===== src/rtl/ctrl_pkg.sv =====
// Shared encodings for the multi-cycle control unit: states, opcodes, ALU B-select and ALU op codes.
package ctrl_pkg;

    typedef enum logic [3:0] {
        ST_RST    = 4'd0,
        ST_FETCH  = 4'd1,
        ST_DECODE = 4'd2,
        ST_EXEC   = 4'd3,
        ST_WB_ALU = 4'd4,
        ST_MEM_LD = 4'd5,
        ST_WB_MEM = 4'd6,
        ST_MEM_ST = 4'd7,
        ST_BRANCH = 4'd8,
        ST_HALT   = 4'd9
    } state_t;

    localparam logic [3:0] OP_ADD   = 4'b0000;
    localparam logic [3:0] OP_LOAD  = 4'b0001;
    localparam logic [3:0] OP_SUB   = 4'b0010;
    localparam logic [3:0] OP_STORE = 4'b0011;
    localparam logic [3:0] OP_NAND  = 4'b0100;
    localparam logic [3:0] OP_BZ    = 4'b0101;
    localparam logic [3:0] OP_OR    = 4'b0110;
    localparam logic [3:0] OP_ORI   = 4'b0111;
    localparam logic [3:0] OP_SHL   = 4'b1000;
    localparam logic [3:0] OP_HALT  = 4'b1111;

    localparam logic [2:0] ALUB_OPB  = 3'b000;
    localparam logic [2:0] ALUB_ONE  = 3'b001;
    localparam logic [2:0] ALUB_IMM4 = 3'b010;
    localparam logic [2:0] ALUB_IMM5 = 3'b011;
    localparam logic [2:0] ALUB_IMM3 = 3'b100;

    localparam logic [2:0] ALU_ADD  = 3'b000;
    localparam logic [2:0] ALU_SUB  = 3'b001;
    localparam logic [2:0] ALU_NAND = 3'b010;
    localparam logic [2:0] ALU_OR   = 3'b011;
    localparam logic [2:0] ALU_SHL  = 3'b100;

    function automatic logic is_legal_op(input logic [3:0] op);
        return op inside {OP_ADD, OP_LOAD, OP_SUB, OP_STORE, OP_NAND, OP_BZ,
                          OP_OR, OP_ORI, OP_SHL, OP_HALT};
    endfunction

endpackage


===== src/rtl/ctrl_out_decode.sv =====
// Combinational control-word decode from state, opcode, Z flag and memory handshake.
module ctrl_out_decode
    import ctrl_pkg::*;
(
    input  state_t     i_state,
    input  logic [3:0] i_opcode,
    input  logic       i_zero,
    input  logic       i_mem_ready,
    input  logic       i_timeout,
    output logic       o_ir_write,
    output logic       o_pc_write,
    output logic       o_mem_read,
    output logic       o_mem_write,
    output logic       o_mdr_write,
    output logic       o_ab_write,
    output logic       o_aluout_write,
    output logic       o_reg_write,
    output logic       o_addrsel,
    output logic       o_rasel,
    output logic       o_regin,
    output logic       o_alua,
    output logic [2:0] o_alu_b,
    output logic [2:0] o_alu_op,
    output logic       o_halted,
    output logic       o_illegal
);

    always_comb begin
        o_ir_write     = 1'b0;
        o_pc_write     = 1'b0;
        o_mem_read     = 1'b0;
        o_mem_write    = 1'b0;
        o_mdr_write    = 1'b0;
        o_ab_write     = 1'b0;
        o_aluout_write = 1'b0;
        o_reg_write    = 1'b0;
        o_addrsel      = 1'b0;
        o_rasel        = 1'b0;
        o_regin        = 1'b0;
        o_alua         = 1'b0;
        o_alu_b        = ALUB_OPB;
        o_alu_op       = ALU_ADD;
        o_halted       = 1'b0;
        o_illegal      = 1'b0;
        unique case (i_state)
            ST_FETCH: begin
                // Request drops on the timeout cycle so nothing is started as the FSM heads to HALT
                o_mem_read = !i_timeout;
                o_alu_b    = ALUB_ONE;
                o_ir_write = i_mem_ready;
                o_pc_write = i_mem_ready;
            end
            ST_DECODE: begin
                o_ab_write = 1'b1;
                o_illegal  = !is_legal_op(i_opcode);
            end
            ST_EXEC: begin
                o_aluout_write = 1'b1;
                o_alua         = 1'b1;
                case (i_opcode)
                    OP_SUB:  o_alu_op = ALU_SUB;
                    OP_NAND: o_alu_op = ALU_NAND;
                    OP_OR:   o_alu_op = ALU_OR;
                    OP_ORI: begin
                        o_rasel  = 1'b1;
                        o_alu_b  = ALUB_IMM5;
                        o_alu_op = ALU_OR;
                    end
                    OP_SHL: begin
                        o_alu_b  = ALUB_IMM3;
                        o_alu_op = ALU_SHL;
                    end
                    default: o_alu_op = ALU_ADD;
                endcase
            end
            ST_WB_ALU: begin
                o_reg_write = 1'b1;
                o_rasel     = (i_opcode == OP_ORI);
            end
            ST_MEM_LD: begin
                o_addrsel   = 1'b1;
                o_mem_read  = !i_timeout;
                o_mdr_write = i_mem_ready;
            end
            ST_WB_MEM: begin
                o_reg_write = 1'b1;
                o_regin     = 1'b1;
            end
            ST_MEM_ST: begin
                o_addrsel   = 1'b1;
                o_mem_write = !i_timeout;
            end
            ST_BRANCH: begin
                o_alu_b    = ALUB_IMM4;
                o_pc_write = i_zero;
            end
            ST_HALT:  o_halted = 1'b1;
            default: ;
        endcase
    end

endmodule


===== src/rtl/ctrl_fsm.sv =====
// Multi-cycle control unit: state register, next-state logic and memory wait watchdog.
module ctrl_fsm
    import ctrl_pkg::*;
#(
    parameter int unsigned WAIT_MAX = 15
) (
    input  logic       clk,
    input  logic       rst_n,
    input  logic [7:0] ir,
    input  logic       zero,
    input  logic       mem_ready,
    output logic       ir_write,
    output logic       pc_write,
    output logic       mem_read,
    output logic       mem_write,
    output logic       mdr_write,
    output logic       ab_write,
    output logic       aluout_write,
    output logic       reg_write,
    output logic       addrsel,
    output logic       rasel,
    output logic       regin,
    output logic       alua,
    output logic [2:0] alu_b,
    output logic [2:0] alu_op,
    output logic       halted,
    output logic       illegal,
    output logic       bus_err,
    output logic [3:0] state
);

    state_t     r_state;
    state_t     w_next;
    logic [7:0] r_wait;
    logic [7:0] w_wait_next;
    logic       r_bus_err;
    logic       w_mem_state;
    logic       w_timeout;
    logic [3:0] w_opcode;
    logic       w_unused_ir;

    assign w_opcode    = ir[3:0];
    assign w_unused_ir = ^ir[7:4];

    assign w_mem_state = (r_state == ST_FETCH) || (r_state == ST_MEM_LD) || (r_state == ST_MEM_ST);
    assign w_timeout   = w_mem_state && !mem_ready && (r_wait == 8'(WAIT_MAX));
    // Non-memory states hold the counter at zero, so every memory state is entered with a clean count
    assign w_wait_next = (w_mem_state && !mem_ready && !w_timeout) ? r_wait + 8'd1 : 8'd0;

    always_comb begin
        w_next = r_state;
        unique case (r_state)
            ST_RST:    w_next = ST_FETCH;
            ST_FETCH:  w_next = w_timeout ? ST_HALT : (mem_ready ? ST_DECODE : ST_FETCH);
            ST_DECODE: begin
                case (w_opcode)
                    OP_ADD, OP_SUB, OP_NAND, OP_OR, OP_ORI, OP_SHL: w_next = ST_EXEC;
                    OP_LOAD:  w_next = ST_MEM_LD;
                    OP_STORE: w_next = ST_MEM_ST;
                    OP_BZ:    w_next = ST_BRANCH;
                    OP_HALT:  w_next = ST_HALT;
                    default:  w_next = ST_FETCH;
                endcase
            end
            ST_EXEC:   w_next = ST_WB_ALU;
            ST_WB_ALU: w_next = ST_FETCH;
            ST_MEM_LD: w_next = w_timeout ? ST_HALT : (mem_ready ? ST_WB_MEM : ST_MEM_LD);
            ST_WB_MEM: w_next = ST_FETCH;
            ST_MEM_ST: w_next = w_timeout ? ST_HALT : (mem_ready ? ST_FETCH : ST_MEM_ST);
            ST_BRANCH: w_next = ST_FETCH;
            ST_HALT:   w_next = ST_HALT;
            default:   w_next = ST_RST;
        endcase
    end

    always_ff @(posedge clk or negedge rst_n) begin
        if (!rst_n) begin
            r_state   <= ST_RST;
            r_wait    <= 8'd0;
            r_bus_err <= 1'b0;
        end else begin
            r_state <= w_next;
            r_wait  <= w_wait_next;
            if (w_timeout) r_bus_err <= 1'b1;
        end
    end

    ctrl_out_decode u_out_decode (
        .i_state        (r_state),
        .i_opcode       (w_opcode),
        .i_zero         (zero),
        .i_mem_ready    (mem_ready),
        .i_timeout      (w_timeout),
        .o_ir_write     (ir_write),
        .o_pc_write     (pc_write),
        .o_mem_read     (mem_read),
        .o_mem_write    (mem_write),
        .o_mdr_write    (mdr_write),
        .o_ab_write     (ab_write),
        .o_aluout_write (aluout_write),
        .o_reg_write    (reg_write),
        .o_addrsel      (addrsel),
        .o_rasel        (rasel),
        .o_regin        (regin),
        .o_alua         (alua),
        .o_alu_b        (alu_b),
        .o_alu_op       (alu_op),
        .o_halted       (halted),
        .o_illegal      (illegal)
    );

    assign bus_err = r_bus_err;
    assign state   = r_state;

endmodule


===== config.mk =====
export PLATFORM = asap7
export DESIGN_NAME = ctrl_fsm
export DESIGN_NICKNAME = d
export VERILOG_FILES = /design/src/rtl/ctrl_pkg.sv /design/src/rtl/ctrl_out_decode.sv /design/src/rtl/ctrl_fsm.sv
export SDC_FILE = /design/constraint.sdc
export NUM_CORES = 1
export LEC_CHECK = 0
export BUFFER_PORTS_ARGS = -buffer_cell BUFx4_ASAP7_75t_R
export CELL_PAD_IN_SITES_DETAIL_PLACEMENT = 0
export CELL_PAD_IN_SITES_GLOBAL_PLACEMENT = 1
export CORE_MARGIN = 1
export CORE_UTILIZATION = 38
export CORNER = WC
export CTS_CLUSTER_DIAMETER = 5
export DETAILED_ROUTE_END_ITERATION = 12
export PLACE_DENSITY_LB_ADDON = 0.1
export SYNTH_ARGS = -nofsm -noshare
export SYNTH_HDL_FRONTEND = slang
export SYNTH_SLANG_ARGS = --single-unit

===== constraint.sdc =====
# times in ps, capacitances in fF
create_clock -name clk -period 469 [get_ports clk]
set_input_delay 93.8 -clock clk [delete_from_list [all_inputs] [get_ports clk]]
set_output_delay 93.8 -clock clk [all_outputs]
set_load 1 [all_outputs]

* Word-level counts from Yosys, hierarchy flattened
Memory sizes are Yosys's and may differ from the RTL's.
Cells that the tools add are included.
** Storage, ports and cells
- Memories :: 1
- Input bits :: 12
- Memory bits (read-only) :: 64
- Flip-flop bits (word level) :: 13
- Word-level logic and storage cells :: 66
** Memory list
- (no name shown) :: words 16, bits a word 4, read ports 1, clocked after memory_dff 0, write ports 0, line ctrl_fsm.sv:56 : case (w_opcode)
** Cells by class
- Reductions and logical operators :: 16
- Equality and inequality tests :: 19
- Add/subtract/negate cells :: 1
- Mux-type cells :: 26
** Operators with widths (count)
- 4-bit by 3-bit equality test with 1-bit output, second input constant :: 8
- 4-bit one-hot mux with 7 select lines :: 1
- 4-bit by 2-bit equality test with 1-bit output, second input constant :: 4
- 4-bit equality test, second input constant :: 4
- 1-bit two-way mux :: 12
- 4-bit two-way mux :: 3
- 3-bit one-hot mux with 4 select lines :: 1
- 10-bit nonzero test :: 1
- 3-bit one-hot mux with 3 select lines :: 1
- 8-bit by 1-bit adder with 8-bit output, second input constant :: 1
- 4-bit by 1-bit equality test with 1-bit output, second input constant :: 2
- 8-bit by 4-bit equality test with 1-bit output, second input constant :: 1
- 4-bit zero test :: 2
- 8-bit two-way mux :: 1
- 2-bit OR reduction :: 4
- 3-bit two-way mux :: 2
- 3-bit one-hot mux with 2 select lines :: 1
- 2-bit two-way mux :: 2
- 1-bit one-hot mux with 2 select lines :: 2
- 4-bit OR reduction :: 1
- 1-bit logical AND :: 3
- 1-bit zero test :: 3
- 1-bit logical OR :: 2

* Longest topological paths before layout
Gate-level depths: netlist (run 1).
- Word-level depth :: 8
- Gate-level depth with buffers :: 6

* By module
A second synthesis (run 1) with hierarchy kept.
** Second synthesis, totals
- Cell total of the unflattened synthesis :: 120
- Area, all modules :: 14.857 µm²
** By module, submodules not included
- ctrl_fsm :: instances 1, cells an instance 73, area an instance 10.614 µm²
- ctrl_out_decode :: instances 1, cells an instance 47, area an instance 4.243 µm²

* Worst setup path before layout (run 1)
No wires, ideal clock.
- Path type :: reg-to-output
- Start point :: register r_wait[0]
- End point :: output mem_write
- Cell stages (with the launch flop) :: 5
- Slack :: 29.5 ps
- Arrival time :: 345.7 ps
- Path buffers :: 0
- Cells stage by stage :: DFFASRHQNx1 > OR4x2 > OR3x1 > OR3x1 > AND3x1
** On the way
- Cells in the longest elaborated chain, start to end :: 4
** RTL lines
- from (decl) :: line ctrl_fsm.sv:34 : logic [7:0] r_wait;
- from (signal assigned) :: line ctrl_fsm.sv:83 : r_wait <= w_wait_next;
- 8-bit by 4-bit equality test with 1-bit output :: line ctrl_fsm.sv:46 : assign w_timeout = w_mem_state && !mem_ready && (r_wait == 8'(WAIT_MAX));
- 1-bit logical AND :: line ctrl_fsm.sv:46
- 1-bit zero test :: line ctrl_out_decode.sv:91 : o_mem_write = !i_timeout;
- 1-bit two-way mux :: line ctrl_out_decode.sv:45 : unique case (i_state)
- to (decl) :: line ctrl_fsm.sv:15 : output logic mem_write,
No other way between the ends.

* Worst setup path after layout (run 1)
- Start point :: register r_wait[1]
- End point :: output mem_write
The elaborated chain is that of the path after synthesis.

==> impl_metrics.ini, run 1 <==
[status]
run_status = complete, but fails checks
failed_checks = negative setup slack

[route]
first_iter_violations = 12
drt-vias-per-instance = 5.79
vias = 1199
detailed_route_wire_length_um = 314
drt_drc_violations_left = 0
m3_length_um = 154
final_antenna_net_count = 0
wirelength_m2_um = 114
dr.pass1.iters = 2
wl_per_cell_um = 1.52
wl_m4_um = 35

[logic_synthesis]
syn_area_per_cell_um2 = 0.127
post_synthesis_cell_area_um2 = 14.0
synth-seq-cells = 13
ys_seq_area_share_pct = 35.3
post_synth_inst_count = 110
ys.warnings.count = 1
synth.distinct_cells = 28

[sta]
fin_crit_sh_pct = 107
timing.max_slew.rel_slack_pct = 71.4
tightestPinTransition_ps = 91.4
max_freq_ghz = 2.00
setup_repair_after_global_routing_missed_its_margin = true
clock_skew_ps = 5.66
period_minus_slack_ps = 501
totalNegativeSetupSlack_ps = -43.3
timing.final.hold_violations = 0
timing.final.setup_violations = 3
finalWorstSetupSlack_ps = -32.1
maxSlewViolCount = 0

[worst_setup_path]
worst-setup-path-type = register to output pin
cp_data_required_time_ps = 375
startpoint_type = register
critical_path.endpoint_type = output pin
cpPeakStageDelay_ps = 101
worst-endpoint-arrival_ps = 407
cp_max_fo = 4
slowest_stage = DFFASRHQNx1
cp_cell_sequence = OR4x2 -> OR3x1 -> OR3x1 -> AND3x1 -> BUFx4f
cpMostUsedCell = OR3x1

[grt]
grt_start_max_net_pins = 14
number_of_global_route_vias_before_repair = 1146
grt_first_pass_wirelength_um = 525
groute.usage.overall_pct = 6.20
globalRouteOverflowTotal = 0

[placement]
numPortBuffers = 32
place_congestion = 0.478
dp_hpwl_um = 241
placed_inst_area_um2 = 18.4

[clocking]
cts-hold-fix-buffers = 0
cts_tree = done
clock_sink_count = 13
htreeDepth = 1
clockBufferDepth = 2
cts_inserted_buffers = 3
clk_transition_reported_paths_ps = 40
worstSkewPairLatency_ps = 62
clock_tree.root_cell = BUFx2

[pwr]
totalPowerFinal_mw = 0.135
clock_power_share_pct = 15.4
p_leak_nw = 269
max-vdd-ir-drop_v = 0.00188
p_seq_share_pct = 20.8
internal_portion_of_total_power_mw = 0.0853
combinationalPowerShare_pct = 63.9
power_per_cell_area_nw_per_um2 = 6750
swShare_pct = 36.6
p_switching_mw = 0.0494

[cells_and_area]
antenna_fix_cells = 0
stdcell_area_um2 = 20.0
nFillCells = 222
area_growth_pct = 43.2
fin_nets = 176
drive_above_1_share_pct = 50.9

[floorplan]
io-pin-count = 37
num_rows = 22
core-area_um2 = 35.6
start_util_pct = 39.2
die_h_um = 8.06
die-width_um = 8.06
area_of_the_die_um2 = 65.0

[worst_hold_path]
hold_class = primary input to asynchronous set/reset pin

[flow_run]
cap_violations = 0
-- timing repair --
| action | 4_1_cts | 5_1_grt |
|---|---|---|
| setup endpoints to repair | 9 | 10 |
| pin swaps | 5 | 6 |
| setup buffers | 7 | 3 |
| resized for setup | 13 | 2 |
-- synth_stat cells --
cell type	count	area, um^2
AND4x2	1	0.117
AND3x1	15	1.31
AOI21x1	2	0.233
OA211x2	3	0.350
OR4x2	2	0.233
TIEHIx1	1	0.0437
NAND2x1	8	0.700
XOR2x2	3	0.481
AND5x1	1	0.117
OR5x1	1	0.117
BUFx8	1	0.175
BUFx6f	2	0.292
AO21x1	3	0.262
BUFx5	1	0.117
XNOR2x2	1	0.160
NOR2x1	1	0.0875
AND4x1	7	0.714
AND2x2	10	0.875
INVx2	3	0.175
OR3x1	7	0.612
DFFASRHQNx1	13	4.93
AO32x1	1	0.117
INVx1	8	0.350
AO22x1	1	0.131
BUFx3	2	0.175
BUFx2	8	0.583
OAI21x1	3	0.350
AO221x2	1	0.160
-- stage by stage --
step | std cells | util, % | worst slack, ps | hold WS (ps)
floorplan | 122 | - | 29.5 | 65.6
global placement | 194 | 51.8 | 33.7 | 81.1
detailed placement | 194 | 51.8 | 30.6 | 81.0
CTS | 205 | 55.7 | -35.4 | 27.9
global route | 207 | 56.2 | -46.0 | 26.3
finish | 207 | 56.2 | -32.1 | 30.6
-- state kept, by name, indices dropped and copies added (netlist names) --
signal   count
r_wait       8
state        4
bus_err      1
-- power by group through the flow --
stage               Sequential (mW)  Clock, mW  Combinational, mW
finish                       0.0280     0.0208             0.0862
global placement             0.0284          0             0.0780
floorplan                    0.0276          0             0.0589
global route                 0.0283     0.0220             0.0902
CTS                          0.0279     0.0213             0.0866
detailed placement           0.0284          0             0.0783
-- path summary, 6_finish.rpt --
| path | start | end | slack, ps | cells past startpoint |
|---|---|---|---|---|
| max in group asynchronous | rst_n | state[1] | 416 | 1 |
| worst max register to register | r_wait[1] | r_wait[7] | 66 | 5 |
| worst min register to register | bus_err | bus_err | 81 | 1 |
| worst min-delay path | rst_n | state[3] | 31 | 1 |
| worst max-delay path | r_wait[1] | mem_write | -32 | 5 |
| min in group clk | bus_err | bus_err | 81 | 1 |
-- layout make-up --
class / instances / area, um^2 / area share, %
Multi-Input combinational cell: 71 / 7.45 / 37.2
Sequential cell: 13 / 4.93 / 24.6
Timing Repair Buffer: 51 / 4.81 / 24.1
Tap cell: 44 / 1.28 / 6.41
Tie cell: 13 / 0.569 / 2.84
Inverter: 11 / 0.539 / 2.70
Clock buffer: 4 / 0.423 / 2.11
-- worst max-delay path: cells and delay by family (launching register included) --
kind / cells / cell delay (ps)
flip-flops: 1 / 101
buffers and inverters: 1 / 27
AND/OR/NAND/NOR: 4 / 218
-- layer usage --
layer,vias up,GRT usage (%),part of all wire [%]
M7,-,0,0
M4,17,3.27,11
M6,0,0,0
M3,71,12.1,49
M1,466,-,-
M5,0,1.52,3.2
M2,645,13.4,36
-- logic make-up (layout without fill, tap and decap cells) --
logic type,count (synthesis),after routing,synth area share (%)
XOR/XNOR,4,4,4.59
other,1,13,0.313
AO/OA/AOI/OAI,14,14,11.5
AND/OR/NAND/NOR,53,53,35.0
flip-flops,13,13,35.3
buffers and inverters,25,66,13.4
-- cell usage in the layout (no fill, tap or decap), types with 5 or more instances in the layout --
cell,n
NAND2x1,8
INVx1,7
DFFASRHQNx1,13
BUFx2,18
TIEHIx1,13
AND3x1,15
BUFx4,27
AND4x1,5
OR3x1,7
AND2x2,8
(Power assumes the default switching activity.)
==> run 2, diff against run 1 <==
--- a/config.mk
+++ b/config.mk
@@ -14,6 +14,8 @@
 export CTS_CLUSTER_DIAMETER = 5
 export DETAILED_ROUTE_END_ITERATION = 12
 export PLACE_DENSITY_LB_ADDON = 0.1
+export SETUP_SLACK_MARGIN = 5.0
+export SKIP_CTS_REPAIR_TIMING = 1
 export SYNTH_ARGS = -nofsm -noshare
 export SYNTH_HDL_FRONTEND = slang
 export SYNTH_SLANG_ARGS = --single-unit
==> impl_metrics.ini, run 2 (synthesized netlist as in run 1, its figures left out) <==
[cells_and_area]
largest_register_ffs = 8
max_flop_register = r_wait
stdcell_area_um2 = 20.1
antenna_fix_cells = 0
final_core_util_pct = 56.3
layout_common_cells = 29 x BUFx4, 20 x BUFx2, 15 x AND3x1
area_growth_pct = 43.6
layout_commonest_cell = BUFx4
fin_nets = 178
drive_above_1_share_pct = 50.9

[clocking]
clk_transition_reported_paths_ps = 41
worstSkewPairLatency_ps = 63
cts_tree = done
htreeDepth = 1
clock_sink_count = 13
clockBufferDepth = 2
cts_inserted_buffers = 3
clock_tree.root_cell = BUFx2

[floorplan]
num_rows = 22
start_util_pct = 39.2
die-width_um = 8.06
io-pin-count = 37
core-area_um2 = 35.6
die_h_um = 8.06
area_of_the_die_um2 = 65.0

[pwr]
max-vdd-ir-drop_v = 0.00211
p_leak_nw = 273
totalPowerFinal_mw = 0.139
power_per_cell_area_nw_per_um2 = 6950

[flow_run]
cap_violations = 0

[sta]
timing.final.hold_violations = 0
max_freq_ghz = 1.99
finalWorstSetupSlack_ps = -33.0
maxSlewViolCount = 0
fin_crit_sh_pct = 107
tightestPinTransition_ps = 91.1
timing.max_slew.rel_slack_pct = 71.5
timing.final.setup_violations = 4
setup_repair_after_global_routing_missed_its_margin = true
period_minus_slack_ps = 502
clock_skew_ps = 5.92

[worst_setup_path]
cp_data_required_time_ps = 375
critical_path.endpoint_type = output pin
critical_path.startpoint = r_wait[1]
startpoint_type = register
worst-setup-path-type = register to output pin
regToRegSetupSlack_ps = 67
timing.rr.start = r_wait[1]
cp_max_fo = 4
worst-endpoint-arrival_ps = 408

[worst_hold_path]
hold_class = primary input to asynchronous set/reset pin

[grt]
globalRouteOverflowTotal = 0
grt.m4_usage_pct = 3.27
grt_start_max_net_pins = 14
grt_first_pass_wirelength_um = 503
globalRoutem3Util_pct = 11.2
number_of_global_route_vias_before_repair = 1104
gr-usage-m2_pct = 13.2
groute.usage.overall_pct = 5.94
busiest_layer_in_global_routing = M2

[route]
wl_per_cell_um = 1.51
detailed_route_wire_length_um = 315
drt_drc_violations_left = 0
dr.pass1.iters = 2
vias = 1212
first_iter_violations = 19
drt-vias-per-instance = 5.80
final_antenna_net_count = 0

[placement]
place_congestion = 0.478
placed_inst_area_um2 = 18.4
numPortBuffers = 32
dp_hpwl_um = 241

[status]
failed_checks = negative setup slack
run_status = complete, but fails checks
==> run 2: metrics by stage <==
step,setup TNS [ps],setup WS [ps],std cells,hold slack [ps]
6_report,-67.6,-33.0,209,29.8
3_5_place_dp,0,30.6,194,81.0
3_3_place_gp,0,33.7,194,81.1
2_1_floorplan,0,29.5,122,65.6
5_1_grt,-123,-47.0,209,26.3
4_1_cts,-180,-48.7,198,27.9
==> run 2: final cells by class <==
type                    count  area [um^2]
multi-input cells          71         7.33
tie cells                  13        0.569
clock buffers               4        0.423
flip-flops and latches     13         4.93
well taps                  44         1.28
fillers                   225         15.5
inverters                  11        0.539
repair buffers             53         4.99
==> run 2: critical path, cell delays in order, from the launching register on <==
cell and delay (ps):
DFFASRHQNx1 101, OR4x2 78, OR3x1 60, OR3x1 52
AND3x1 28, BUFx4f 27
==> run 2: path summary, 6_finish.rpt <==
check	end	cells after the start
min in group clk	bus_err	1
hold reg to reg	bus_err	1
setup reg to reg	r_wait[7]	5
hold / removal	state[3]	1
max in group asynchronous	state[1]	1
setup / recovery	mem_write	5
==> run 2: power by group <==
group	internal [mW]	total (mW)	switching, mW
registers	0.0244	0.0282	0.00378
clock network	0.0121	0.0209	0.00884
logic	0.0524	0.0904	0.0377
total	0.0889	0.139	0.0503
==> run 2: routing by layer <==
layer	wire, um	vias up
M7	0	-
M6	0	0
M5	10	0
M4	38	17
M3	157	78
M2	109	647
M1	-	470
